### config.mk
export PLATFORM = asap7
export DESIGN_NAME = redirect_ctrl_flat
export DESIGN_NICKNAME = d
export VERILOG_FILES = /design/src/rtl/redirect_ctrl_if.sv /design/src/rtl/redirect_ctrl.sv /design/src/flat_wrapper.sv
export SDC_FILE = /design/constraint.sdc
export NUM_CORES = 1
export LEC_CHECK = 0
export BUFFER_PORTS_ARGS = -buffer_cell BUFx3_ASAP7_75t_R
export CAP_MARGIN = 10
export CORE_MARGIN = 1
export CORE_UTILIZATION = 30
export CORNER = BC
export DETAILED_ROUTE_END_ITERATION = 16
export MAX_ROUTING_LAYER = M5
export PLACE_DENSITY_LB_ADDON = 0.1
export SYNTH_ARGS = -nofsm -noshare
export SYNTH_HDL_FRONTEND = slang
export SYNTH_SLANG_ARGS = --single-unit
### constraint.sdc
# times in ps, capacitances in fF
create_clock -name clock -period 350 [get_ports clock]
set_clock_uncertainty 15 [all_clocks]
set_input_delay 87.5 -clock clock [delete_from_list [all_inputs] [get_ports clock]]
set_output_delay 87.5 -clock clock [all_outputs]
set_load 10 [all_outputs]
### src/rtl/redirect_ctrl_if.sv
// Bundle between the ID/fetch side and the redirect controller.
// ID decisions and fetch readiness flow in; next-PC select, flushes, stall and the counter flow out.
interface redirect_ctrl_if #(
    parameter int unsigned PC_WIDTH  = 32,
    parameter int unsigned CNT_WIDTH = 16
);
    logic [6:0]           opcode;
    logic                 id_valid;
    logic                 operands_equal;
    logic [PC_WIDTH-1:0]  branch_target;
    logic [PC_WIDTH-1:0]  jump_target;
    logic                 fetch_ready;

    logic [1:0]           pc_src;
    logic [PC_WIDTH-1:0]  redirect_pc;
    logic                 flush_if;
    logic                 flush_id;
    logic                 stall_id;
    logic [CNT_WIDTH-1:0] redirect_count;

    modport master (
        output opcode, id_valid, operands_equal, branch_target, jump_target, fetch_ready,
        input  pc_src, redirect_pc, flush_if, flush_id, stall_id, redirect_count
    );

    modport slave (
        input  opcode, id_valid, operands_equal, branch_target, jump_target, fetch_ready,
        output pc_src, redirect_pc, flush_if, flush_id, stall_id, redirect_count
    );
endinterface

### src/rtl/redirect_ctrl.sv
// Resolves taken BEQ/JMP in ID, holds a pending redirect while fetch is busy,
// issues a one-cycle redirect with IF/ID squash and counts applied redirects (saturating).
module redirect_ctrl #(
    parameter int unsigned PC_WIDTH  = 32,
    parameter int unsigned CNT_WIDTH = 16,
    parameter logic [6:0]  OP_BEQ    = 7'h63,
    parameter logic [6:0]  OP_JMP    = 7'h6F
) (
    input logic            clock,
    input logic            reset,
    redirect_ctrl_if.slave bus
);
    typedef enum logic [1:0] {
        IDLE     = 2'b00,
        WAIT     = 2'b01,
        REDIRECT = 2'b10
    } state_t;

    localparam logic [1:0] SRC_SEQ    = 2'b00;
    localparam logic [1:0] SRC_BRANCH = 2'b01;
    localparam logic [1:0] SRC_JUMP   = 2'b10;

    state_t               state_q, state_d;
    logic [1:0]           kind_q, kind_d;
    logic [PC_WIDTH-1:0]  target_q, target_d;

    logic [1:0]           pc_src_q, pc_src_d;
    logic [PC_WIDTH-1:0]  redirect_pc_q, redirect_pc_d;
    logic                 flush_q, flush_d;
    logic                 stall_q, stall_d;
    logic [CNT_WIDTH-1:0] count_q, count_d;

    logic                 take_branch_c;
    logic                 take_jump_c;

    assign take_branch_c = bus.id_valid && (bus.opcode == OP_BEQ) && bus.operands_equal;
    assign take_jump_c   = bus.id_valid && (bus.opcode == OP_JMP);

    // Next state, capture, and next registered outputs (outputs follow the next state).
    always_comb begin
        state_d       = state_q;
        kind_d        = kind_q;
        target_d      = target_q;
        pc_src_d      = SRC_SEQ;
        redirect_pc_d = redirect_pc_q;
        flush_d       = 1'b0;
        stall_d       = 1'b0;
        count_d       = count_q;

        case (state_q)
            IDLE: begin
                if (take_jump_c) begin
                    kind_d   = SRC_JUMP;
                    target_d = bus.jump_target;
                    state_d  = bus.fetch_ready ? REDIRECT : WAIT;
                end else if (take_branch_c) begin
                    kind_d   = SRC_BRANCH;
                    target_d = bus.branch_target;
                    state_d  = bus.fetch_ready ? REDIRECT : WAIT;
                end
            end
            WAIT: begin
                if (bus.fetch_ready) begin
                    state_d = REDIRECT;
                end
            end
            REDIRECT: begin
                state_d = IDLE;
            end
            default: begin
                state_d = IDLE;
            end
        endcase

        if (state_d == REDIRECT) begin
            pc_src_d      = kind_d;
            redirect_pc_d = target_d;
            flush_d       = 1'b1;
            if (count_q != {CNT_WIDTH{1'b1}}) begin
                count_d = count_q + CNT_WIDTH'(1);
            end
        end

        if (state_d == WAIT) begin
            stall_d = 1'b1;
        end
    end

    always_ff @(posedge clock) begin
        if (reset) begin
            state_q       <= IDLE;
            kind_q        <= SRC_SEQ;
            target_q      <= '0;
            pc_src_q      <= SRC_SEQ;
            redirect_pc_q <= '0;
            flush_q       <= 1'b0;
            stall_q       <= 1'b0;
            count_q       <= '0;
        end else begin
            state_q       <= state_d;
            kind_q        <= kind_d;
            target_q      <= target_d;
            pc_src_q      <= pc_src_d;
            redirect_pc_q <= redirect_pc_d;
            flush_q       <= flush_d;
            stall_q       <= stall_d;
            count_q       <= count_d;
        end
    end

    assign bus.pc_src         = pc_src_q;
    assign bus.redirect_pc    = redirect_pc_q;
    assign bus.flush_if       = flush_q;
    assign bus.flush_id       = flush_q;
    assign bus.stall_id       = stall_q;
    assign bus.redirect_count = count_q;
endmodule

### src/flat_wrapper.sv
// flat-port wrapper written by rule: the top's interface ports become plain ports
module redirect_ctrl_flat 
#(
    parameter int unsigned PC_WIDTH  = 32,
    parameter int unsigned CNT_WIDTH = 16,
    parameter logic [6:0]  OP_BEQ    = 7'h63,
    parameter logic [6:0]  OP_JMP    = 7'h6F
)
  (clock, reset, bus_opcode, bus_id_valid, bus_operands_equal, bus_branch_target, bus_jump_target, bus_fetch_ready, bus_pc_src, bus_redirect_pc, bus_flush_if, bus_flush_id, bus_stall_id, bus_redirect_count);
  redirect_ctrl_if #(.PC_WIDTH(PC_WIDTH), .CNT_WIDTH(CNT_WIDTH)) bus_i ();
  input logic clock;
  input logic reset;
  input wire logic [$bits(bus_i.opcode)-1:0] bus_opcode;
  input wire logic [$bits(bus_i.id_valid)-1:0] bus_id_valid;
  input wire logic [$bits(bus_i.operands_equal)-1:0] bus_operands_equal;
  input wire logic [$bits(bus_i.branch_target)-1:0] bus_branch_target;
  input wire logic [$bits(bus_i.jump_target)-1:0] bus_jump_target;
  input wire logic [$bits(bus_i.fetch_ready)-1:0] bus_fetch_ready;
  output wire logic [$bits(bus_i.pc_src)-1:0] bus_pc_src;
  output wire logic [$bits(bus_i.redirect_pc)-1:0] bus_redirect_pc;
  output wire logic [$bits(bus_i.flush_if)-1:0] bus_flush_if;
  output wire logic [$bits(bus_i.flush_id)-1:0] bus_flush_id;
  output wire logic [$bits(bus_i.stall_id)-1:0] bus_stall_id;
  output wire logic [$bits(bus_i.redirect_count)-1:0] bus_redirect_count;
  assign bus_i.opcode = bus_opcode;
  assign bus_i.id_valid = bus_id_valid;
  assign bus_i.operands_equal = bus_operands_equal;
  assign bus_i.branch_target = bus_branch_target;
  assign bus_i.jump_target = bus_jump_target;
  assign bus_i.fetch_ready = bus_fetch_ready;
  assign bus_pc_src = bus_i.pc_src;
  assign bus_redirect_pc = bus_i.redirect_pc;
  assign bus_flush_if = bus_i.flush_if;
  assign bus_flush_id = bus_i.flush_id;
  assign bus_stall_id = bus_i.stall_id;
  assign bus_redirect_count = bus_i.redirect_count;
  redirect_ctrl #(.PC_WIDTH(PC_WIDTH), .CNT_WIDTH(CNT_WIDTH), .OP_BEQ(OP_BEQ), .OP_JMP(OP_JMP)) u_core (.clock(clock), .reset(reset), .bus(bus_i));
endmodule
==> impl_metrics.env, run 1 <==
export IMPL_ys_ff_latch=86
export IMPL_synth_warnings=1
export IMPL_num_antenna_cells=0
export IMPL_setup_viol=0
export IMPL_r2r_start="u_core.bus.redirect_count[1]"
export IMPL_hpwl_um=991.6
export IMPL_cts_resized=0
export IMPL_clock_latency_ps=49
export IMPL_die_h_um=15.90
export IMPL_fin_nets=617
export IMPL_placed_cells=632
export IMPL_drt_pre_antenna_iters=2
export IMPL_vias=4144
export IMPL_synth_xor_area_frac=0.008549
export IMPL_syn2layout_area_growth_pct=25.52
export IMPL_synth_adder_area_share=0
export IMPL_fin_area_sq_um=72.78
export IMPL_p_leak_nw=49.09
export IMPL_die_area_sq_um=252.9
export IMPL_start_kind="flip-flop"
export IMPL_totalPowerFinal_mw=0.6514
export IMPL_ctsHoldBuffers=0
export IMPL_rows=51
export IMPL_min_from="u_core.bus.redirect_count[15]"
export IMPL_grt_start_max_net_pins=34
export IMPL_final_util=0.3824
export IMPL_dr_first_iter_drc_count=86
export IMPL_tns_ps=0
export IMPL_crit_chain="OR4x2 -> OR5x2 -> INVx1 -> AND4x1 -> XNOR2x2 -> AND2x4"
export IMPL_fill_cells=975
export IMPL_period_share=0.7047
export IMPL_rsz0062_at_grt="no"
export IMPL_relSlewSlack=0.6933
export IMPL_wl_mm=1.342
export IMPL_synth_net_count=496
export IMPL_post_drt_via_cell_ratio=6.395
export IMPL_clk_transition_reported_paths_ps=20
export IMPL_regToRegEndpoint="u_core.bus.redirect_count[13]"
export IMPL_cpMaxStageDelayCell="OR5x2"
export IMPL_grt_pass1_wl_mm=2.064
export IMPL_fmax_ghz=4.054
export IMPL_ff2ff_path_depth=6
export IMPL_ant_nets=0
export IMPL_dpl_cell_area_sq_um=71.27
export IMPL_syn_avg_cell_area_sq_um=0.1381
export IMPL_whs_endpoint="u_core.bus.redirect_count[15]"
export IMPL_dominantRegCellSynth="DFFHQNx1"
export IMPL_cts_tree="done"
export IMPL_crit_type="reg -> reg"
export IMPL_grt_overflow_total=0
export IMPL_cts_root_buffer="BUFx4"
export IMPL_place_congestion=0.5479
export IMPL_clk_path_buf_depth=2
export IMPL_required_ps=375
export IMPL_ioPinCount=129
export IMPL_cp_slowest_stage_delay_ps=49
export IMPL_crit_arrival_ps=272
export IMPL_syn_inst=420
export IMPL_port_buffers=128
export IMPL_syn_area_sq_um=57.99
export IMPL_yosys_area_share_simple=0.1981
export IMPL_cts_sinks=86
export IMPL_hold_viol_final=0
export IMPL_synth_cell_types=31
export IMPL_timing_final_crit_period_ps=246.7
export IMPL_power_density_nw_per_um2=8949
export IMPL_yosysSeqAreaShare=0.4325
export IMPL_maxSlewViolCount=0
export IMPL_routedWlPerCell_um=2.071
export IMPL_hold_path_depth=1
export IMPL_grt_usage=0.08554
export IMPL_core_sq_um=190.4
export IMPL_worst_slew_pin_slew_ps=98.14
export IMPL_cts_inserted_buffers=9
export IMPL_cp_max_fo=6
export IMPL_crit_family="simple AND/OR/NAND/NOR gates"
export IMPL_layout_cells_non_filler=648
export IMPL_drive_above_1_share=0.4542
export IMPL_ir_drop_mv=2.437
export IMPL_htreeDepth=3
export IMPL_grt_pass1_vias=4096
export IMPL_synth_compound_area_frac=0.2773
export IMPL_hold_class="reg -> reg"
export IMPL_die_x_um=15.90
export IMPL_status="finished clean"
export IMPL_drv_cap=0
export IMPL_path_buf_inv=1
export IMPL_r2r_setup_slack_ps=103
export IMPL_drc=0
export IMPL_start_util=0.3046
export IMPL_end_kind="flip-flop"
export IMPL_synth_comb_area_leader="compound AO/OA/AOI/OAI gates"
export IMPL_post_cts_setup_buffers=0
export IMPL_synth_async_sr_flop_share=0
-- cell usage after synthesis (3+ instances only) --
| cell | n | area, sq um |
|---|---|---|
| AOI21x1 | 7 | 0.8165 |
| OA21x2 | 3 | 0.3062 |
| OA211x2 | 36 | 4.199 |
| AND3x1 | 3 | 0.2624 |
| DFFHQNx1 | 86 | 25.08 |
| OR5x1 | 3 | 0.3499 |
| NOR3x1 | 3 | 0.4811 |
| AND4x1 | 3 | 0.3062 |
| INVx1 | 59 | 2.581 |
| BUFx2 | 31 | 2.260 |
| AND2x2 | 7 | 0.6124 |
| OR4x1 | 7 | 0.7144 |
| NOR2x1 | 39 | 3.412 |
| OR2x2 | 4 | 0.3499 |
| OA22x2 | 32 | 4.666 |
| OR3x1 | 6 | 0.5249 |
| OAI21x1 | 6 | 0.6998 |
| AOI22x1 | 32 | 4.666 |
| NAND2x1 | 37 | 3.237 |
-- cell usage in the layout, fill, tap and decap left out, drive strengths merged, types with 4 or more instances in the layout --
cell | Yosys | final
OR3 | 6 | 6
AOI22 | 32 | 32
BUF | 31 | 152
NOR2 | 39 | 39
OA211 | 36 | 36
OR2 | 5 | 5
NAND2 | 37 | 37
AOI21 | 7 | 7
OR4 | 8 | 8
AND2 | 9 | 9
OAI21 | 6 | 6
OA22 | 32 | 32
DFFHQN | 86 | 86
INV | 59 | 64
OR5 | 4 | 4
AND4 | 4 | 4
-- power breakdown --
| part | leakage [nW] | switching, mW | internal, mW |
|---|---|---|---|
| logic | 33.8 | 0.0335 | 0.0330 |
| clock network | 1.11 | 0.134 | 0.0808 |
| registers | 14.2 | 0.000338 | 0.370 |
-- sequential cells by signal (all words and copies together), names as in the netlist --
name                       flops
u_core.state_q                 2
u_core.kind_q                  2
u_core.target_q               32
u_core.bus.pc_src              2
u_core.bus.redirect_pc        32
u_core.bus.redirect_count     16
-- metrics by stage --
stage,hold WS [ps],setup WS [ps]
finish,24.60,103.3
global route,26.78,97.73
CTS,24.56,104.6
detailed placement,24.16,49.31
global placement,24.02,53.51
floorplan,22.24,73.34
-- logic make-up after synthesis --
family,after synthesis
AO/OA/AOI/OAI,121
XOR/XNOR,3
buffers and inverters,90
flip-flops,86
AND/OR/NAND/NOR,120
-- how the worst max path moves through the flow --
stage,start,endpoint,slack (ps),depth (start not counted)
after detailed placement,bus_opcode[2],u_core.bus.redirect_pc[4],49,8
after floorplan,bus_opcode[0],u_core.bus.redirect_count[10],73,7
after CTS,u_core.bus.redirect_count[1],u_core.bus.redirect_count[13],105,6
after global routing,u_core.bus.redirect_count[1],u_core.bus.redirect_count[13],98,6
after global placement,bus_opcode[2],u_core.bus.redirect_pc[7],54,8
final,u_core.bus.redirect_count[1],u_core.bus.redirect_count[13],103,6
-- worst reg2reg max path: cells and delay by family (launching register included) --
kind	cells	stage delay, ps
xor+xnor	1	24
buf+inv	1	17
flops	1	48
simple gates	4	135
-- metal layers --
layer,up-vias,track usage,wire (um)
M4,69,0.02662,99
M1,1689,-,-
M5,0,0.02386,65
M6,0,-,0
M2,2190,0.1531,600
M7,-,-,0
M3,196,0.1197,577
-- final cells by class --
class                           count  area [sq um]  area share
Multi-Input combinational cell    244         28.07      0.3856
Sequential cell                    86         25.08      0.3446
Timing Repair Buffer              141         12.57      0.1727
Tap cell                          102         2.974     0.04087
Inverter                           59         2.581     0.03546
Clock buffer                       11         1.108     0.01522
Clock inverter                      5        0.4082    0.005609
Power figures use the tool's default switching activity.
==> run 2, diff against run 1 <==
==> constraint.sdc (replaced) <==
# times in ps, capacitances in fF
create_clock -name clock -period 230 [get_ports clock]
set_clock_uncertainty 15 [all_clocks]
set_input_delay 57.5 -clock clock [delete_from_list [all_inputs] [get_ports clock]]
set_output_delay 57.5 -clock clock [all_outputs]
set_load 10 [all_outputs]
==> run 2 against run 1 <==
Effect of this change: wire length grew 2.2%; clock-buffer cell count increased by 2; fmax is 11% higher; sequential share of layout area fell by 2.7 points; worst setup slack worse by 95 ps; hold slack got worse by 16 ps; via count is 6.5% higher; core utilization rose by 3.3 points; critical path depth is the same; largest cell class unchanged.
==> impl_metrics.env, run 2 (synthesis results as in run 1) <==
export IMPL_crit_type="reg -> reg"
export IMPL_ant_nets=0
export IMPL_cts_sinks=86
export IMPL_port_buffers=128
export IMPL_hold_viol_final=0
export IMPL_drc=0
export IMPL_ioPinCount=129
export IMPL_clk_transition_reported_paths_ps=19
export IMPL_core_sq_um=190.4
export IMPL_die_h_um=15.90
export IMPL_rows=51
export IMPL_final_util=0.4152
export IMPL_p_leak_nw=59.18
export IMPL_start_kind="flip-flop"
export IMPL_cp_slowest_stage_delay_ps=47
export IMPL_clock_latency_ps=48
export IMPL_wl_mm=1.372
export IMPL_start_util=0.3046
export IMPL_grt_usage=0.08790
export IMPL_vias=4414
export IMPL_routedWlPerCell_um=1.930
export IMPL_hpwl_mm=1.053
export IMPL_path_buf_inv=1
export IMPL_status="finished clean"
export IMPL_required_ps=251
export IMPL_post_drt_via_cell_ratio=6.208
export IMPL_post_cts_setup_buffers=0
export IMPL_grt_overflow_total=0
export IMPL_grt_start_max_net_pins=26
export IMPL_clk_path_buf_depth=2
export IMPL_htreeDepth=3
export IMPL_holdWs_ps=8.290
export IMPL_die_x_um=15.90
export IMPL_rsz0062_at_grt="no"
export IMPL_cts_tree="done"
export IMPL_fin_nets=682
export IMPL_maxSlewViolCount=0
export IMPL_final_common_cell="BUFx3"
export IMPL_cts_root_buffer="BUFx4"
export IMPL_cp_max_fo=4
export IMPL_crit_cells=6
export IMPL_hold_class="in -> reg"
export IMPL_hold_path_depth=3
export IMPL_timing_final_crit_period_ps=221.5
export IMPL_period_share=0.9632
export IMPL_cpMaxStageDelayCell="OR5x2"
export IMPL_cts_resized=0
export IMPL_crit_arrival_ps=243
export IMPL_end_kind="flip-flop"
export IMPL_drt_pre_antenna_iters=3
export IMPL_num_antenna_cells=0
export IMPL_grt_pass1_vias=4360
export IMPL_worst_slew_pin_slew_ps=56.71
export IMPL_relSlewSlack=0.8228
export IMPL_drive_above_1_share=0.5140
export IMPL_drv_cap=0
export IMPL_die_area_sq_um=252.9
export IMPL_syn2layout_area_growth_pct=36.31
export IMPL_crit_chain="OR4x2 -> OR5x2 -> OR2x6 -> AND5x2 -> BUFx3 -> NOR3x1"
export IMPL_setup_viol=0
export IMPL_ir_drop_mv=3.447
export IMPL_ctsHoldBuffers=0
export IMPL_place_congestion=0.5576
export IMPL_power_density_nw_per_um2=12490
export IMPL_cts_inserted_buffers=9
export IMPL_crit_family="simple AND/OR/NAND/NOR gates"
export IMPL_ff2ff_path_depth=6
export IMPL_dr_first_iter_drc_count=80
export IMPL_layout_common_cells="194 x BUFx3, 86 x DFFHQNx1, 58 x INVx1, 39 x NOR2x1, 37 x NAND2x1"
export IMPL_fmax_ghz=4.514
export IMPL_grt_pass1_wl_mm=2.139
==> run 2: cell count changes in the layout (fill, tap and decap cells not counted), sizes merged <==
cell,change
BUF,+67
INV,-4
==> run 2: path summary, 6_finish.rpt <==
| kind | start | to | slack, ps |
|---|---|---|---|
| worst min register to register | u_core.bus.redirect_count[15] | u_core.bus.redirect_count[15] | 25 |
| worst max register to register | u_core.bus.redirect_count[3] | u_core.bus.redirect_count[6] | 8 |
| worst max-delay path | u_core.bus.redirect_count[3] | u_core.bus.redirect_count[6] | 8 |
| worst min-delay path | bus_fetch_ready | u_core.state_q[0] | 8 |
==> run 2: power by group <==
| group | switching [mW] | total [mW] | internal [mW] |
|---|---|---|---|
| clock | 0.188 | 0.315 | 0.128 |
| sequential | 0.000481 | 0.564 | 0.563 |
| combinational | 0.0525 | 0.108 | 0.0553 |
==> run 2: layer usage <==
| layer | up-vias | track usage | wire (um) |
|---|---|---|---|
| M1 | 1817 | - | - |
| M2 | 2328 | 0.1628 | 613 |
| M3 | 197 | 0.1207 | 593 |
| M4 | 72 | 0.02075 | 95 |
| M5 | 0 | 0.02830 | 70 |
| M6 | 0 | - | 0 |
| M7 | - | - | 0 |
==> run 2: stage by stage <==
step                cell area [sq um]  power, mW  setup slack (ps)  cells  TNS [ps]
floorplan                       58.38     0.6356            -5.656    420    -37.14
global placement                77.67     0.6944            -8.338    697    -205.5
detailed placement              77.67     0.6945            -9.886    697    -211.8
CTS                             79.04     0.9957             7.936    711         0
global route                    79.04      1.012             1.721    711         0
finish                          79.04     0.9871             8.467    711         0
==> run 2: area by class of cell <==
type	instances	area, sq um
clock buffers	13	1.298
clock inverters	1	0.07290
fillers	980	111.3
inverters	59	2.595
multi-input cells	244	28.30
flip-flops and latches	86	25.08
well taps	102	2.974
repair buffers	206	18.72
==> run 2: tightest hold or removal path, stage by stage <==
cell	delay, ps
BUFx3	10
INVx1	5
AND4x1	11
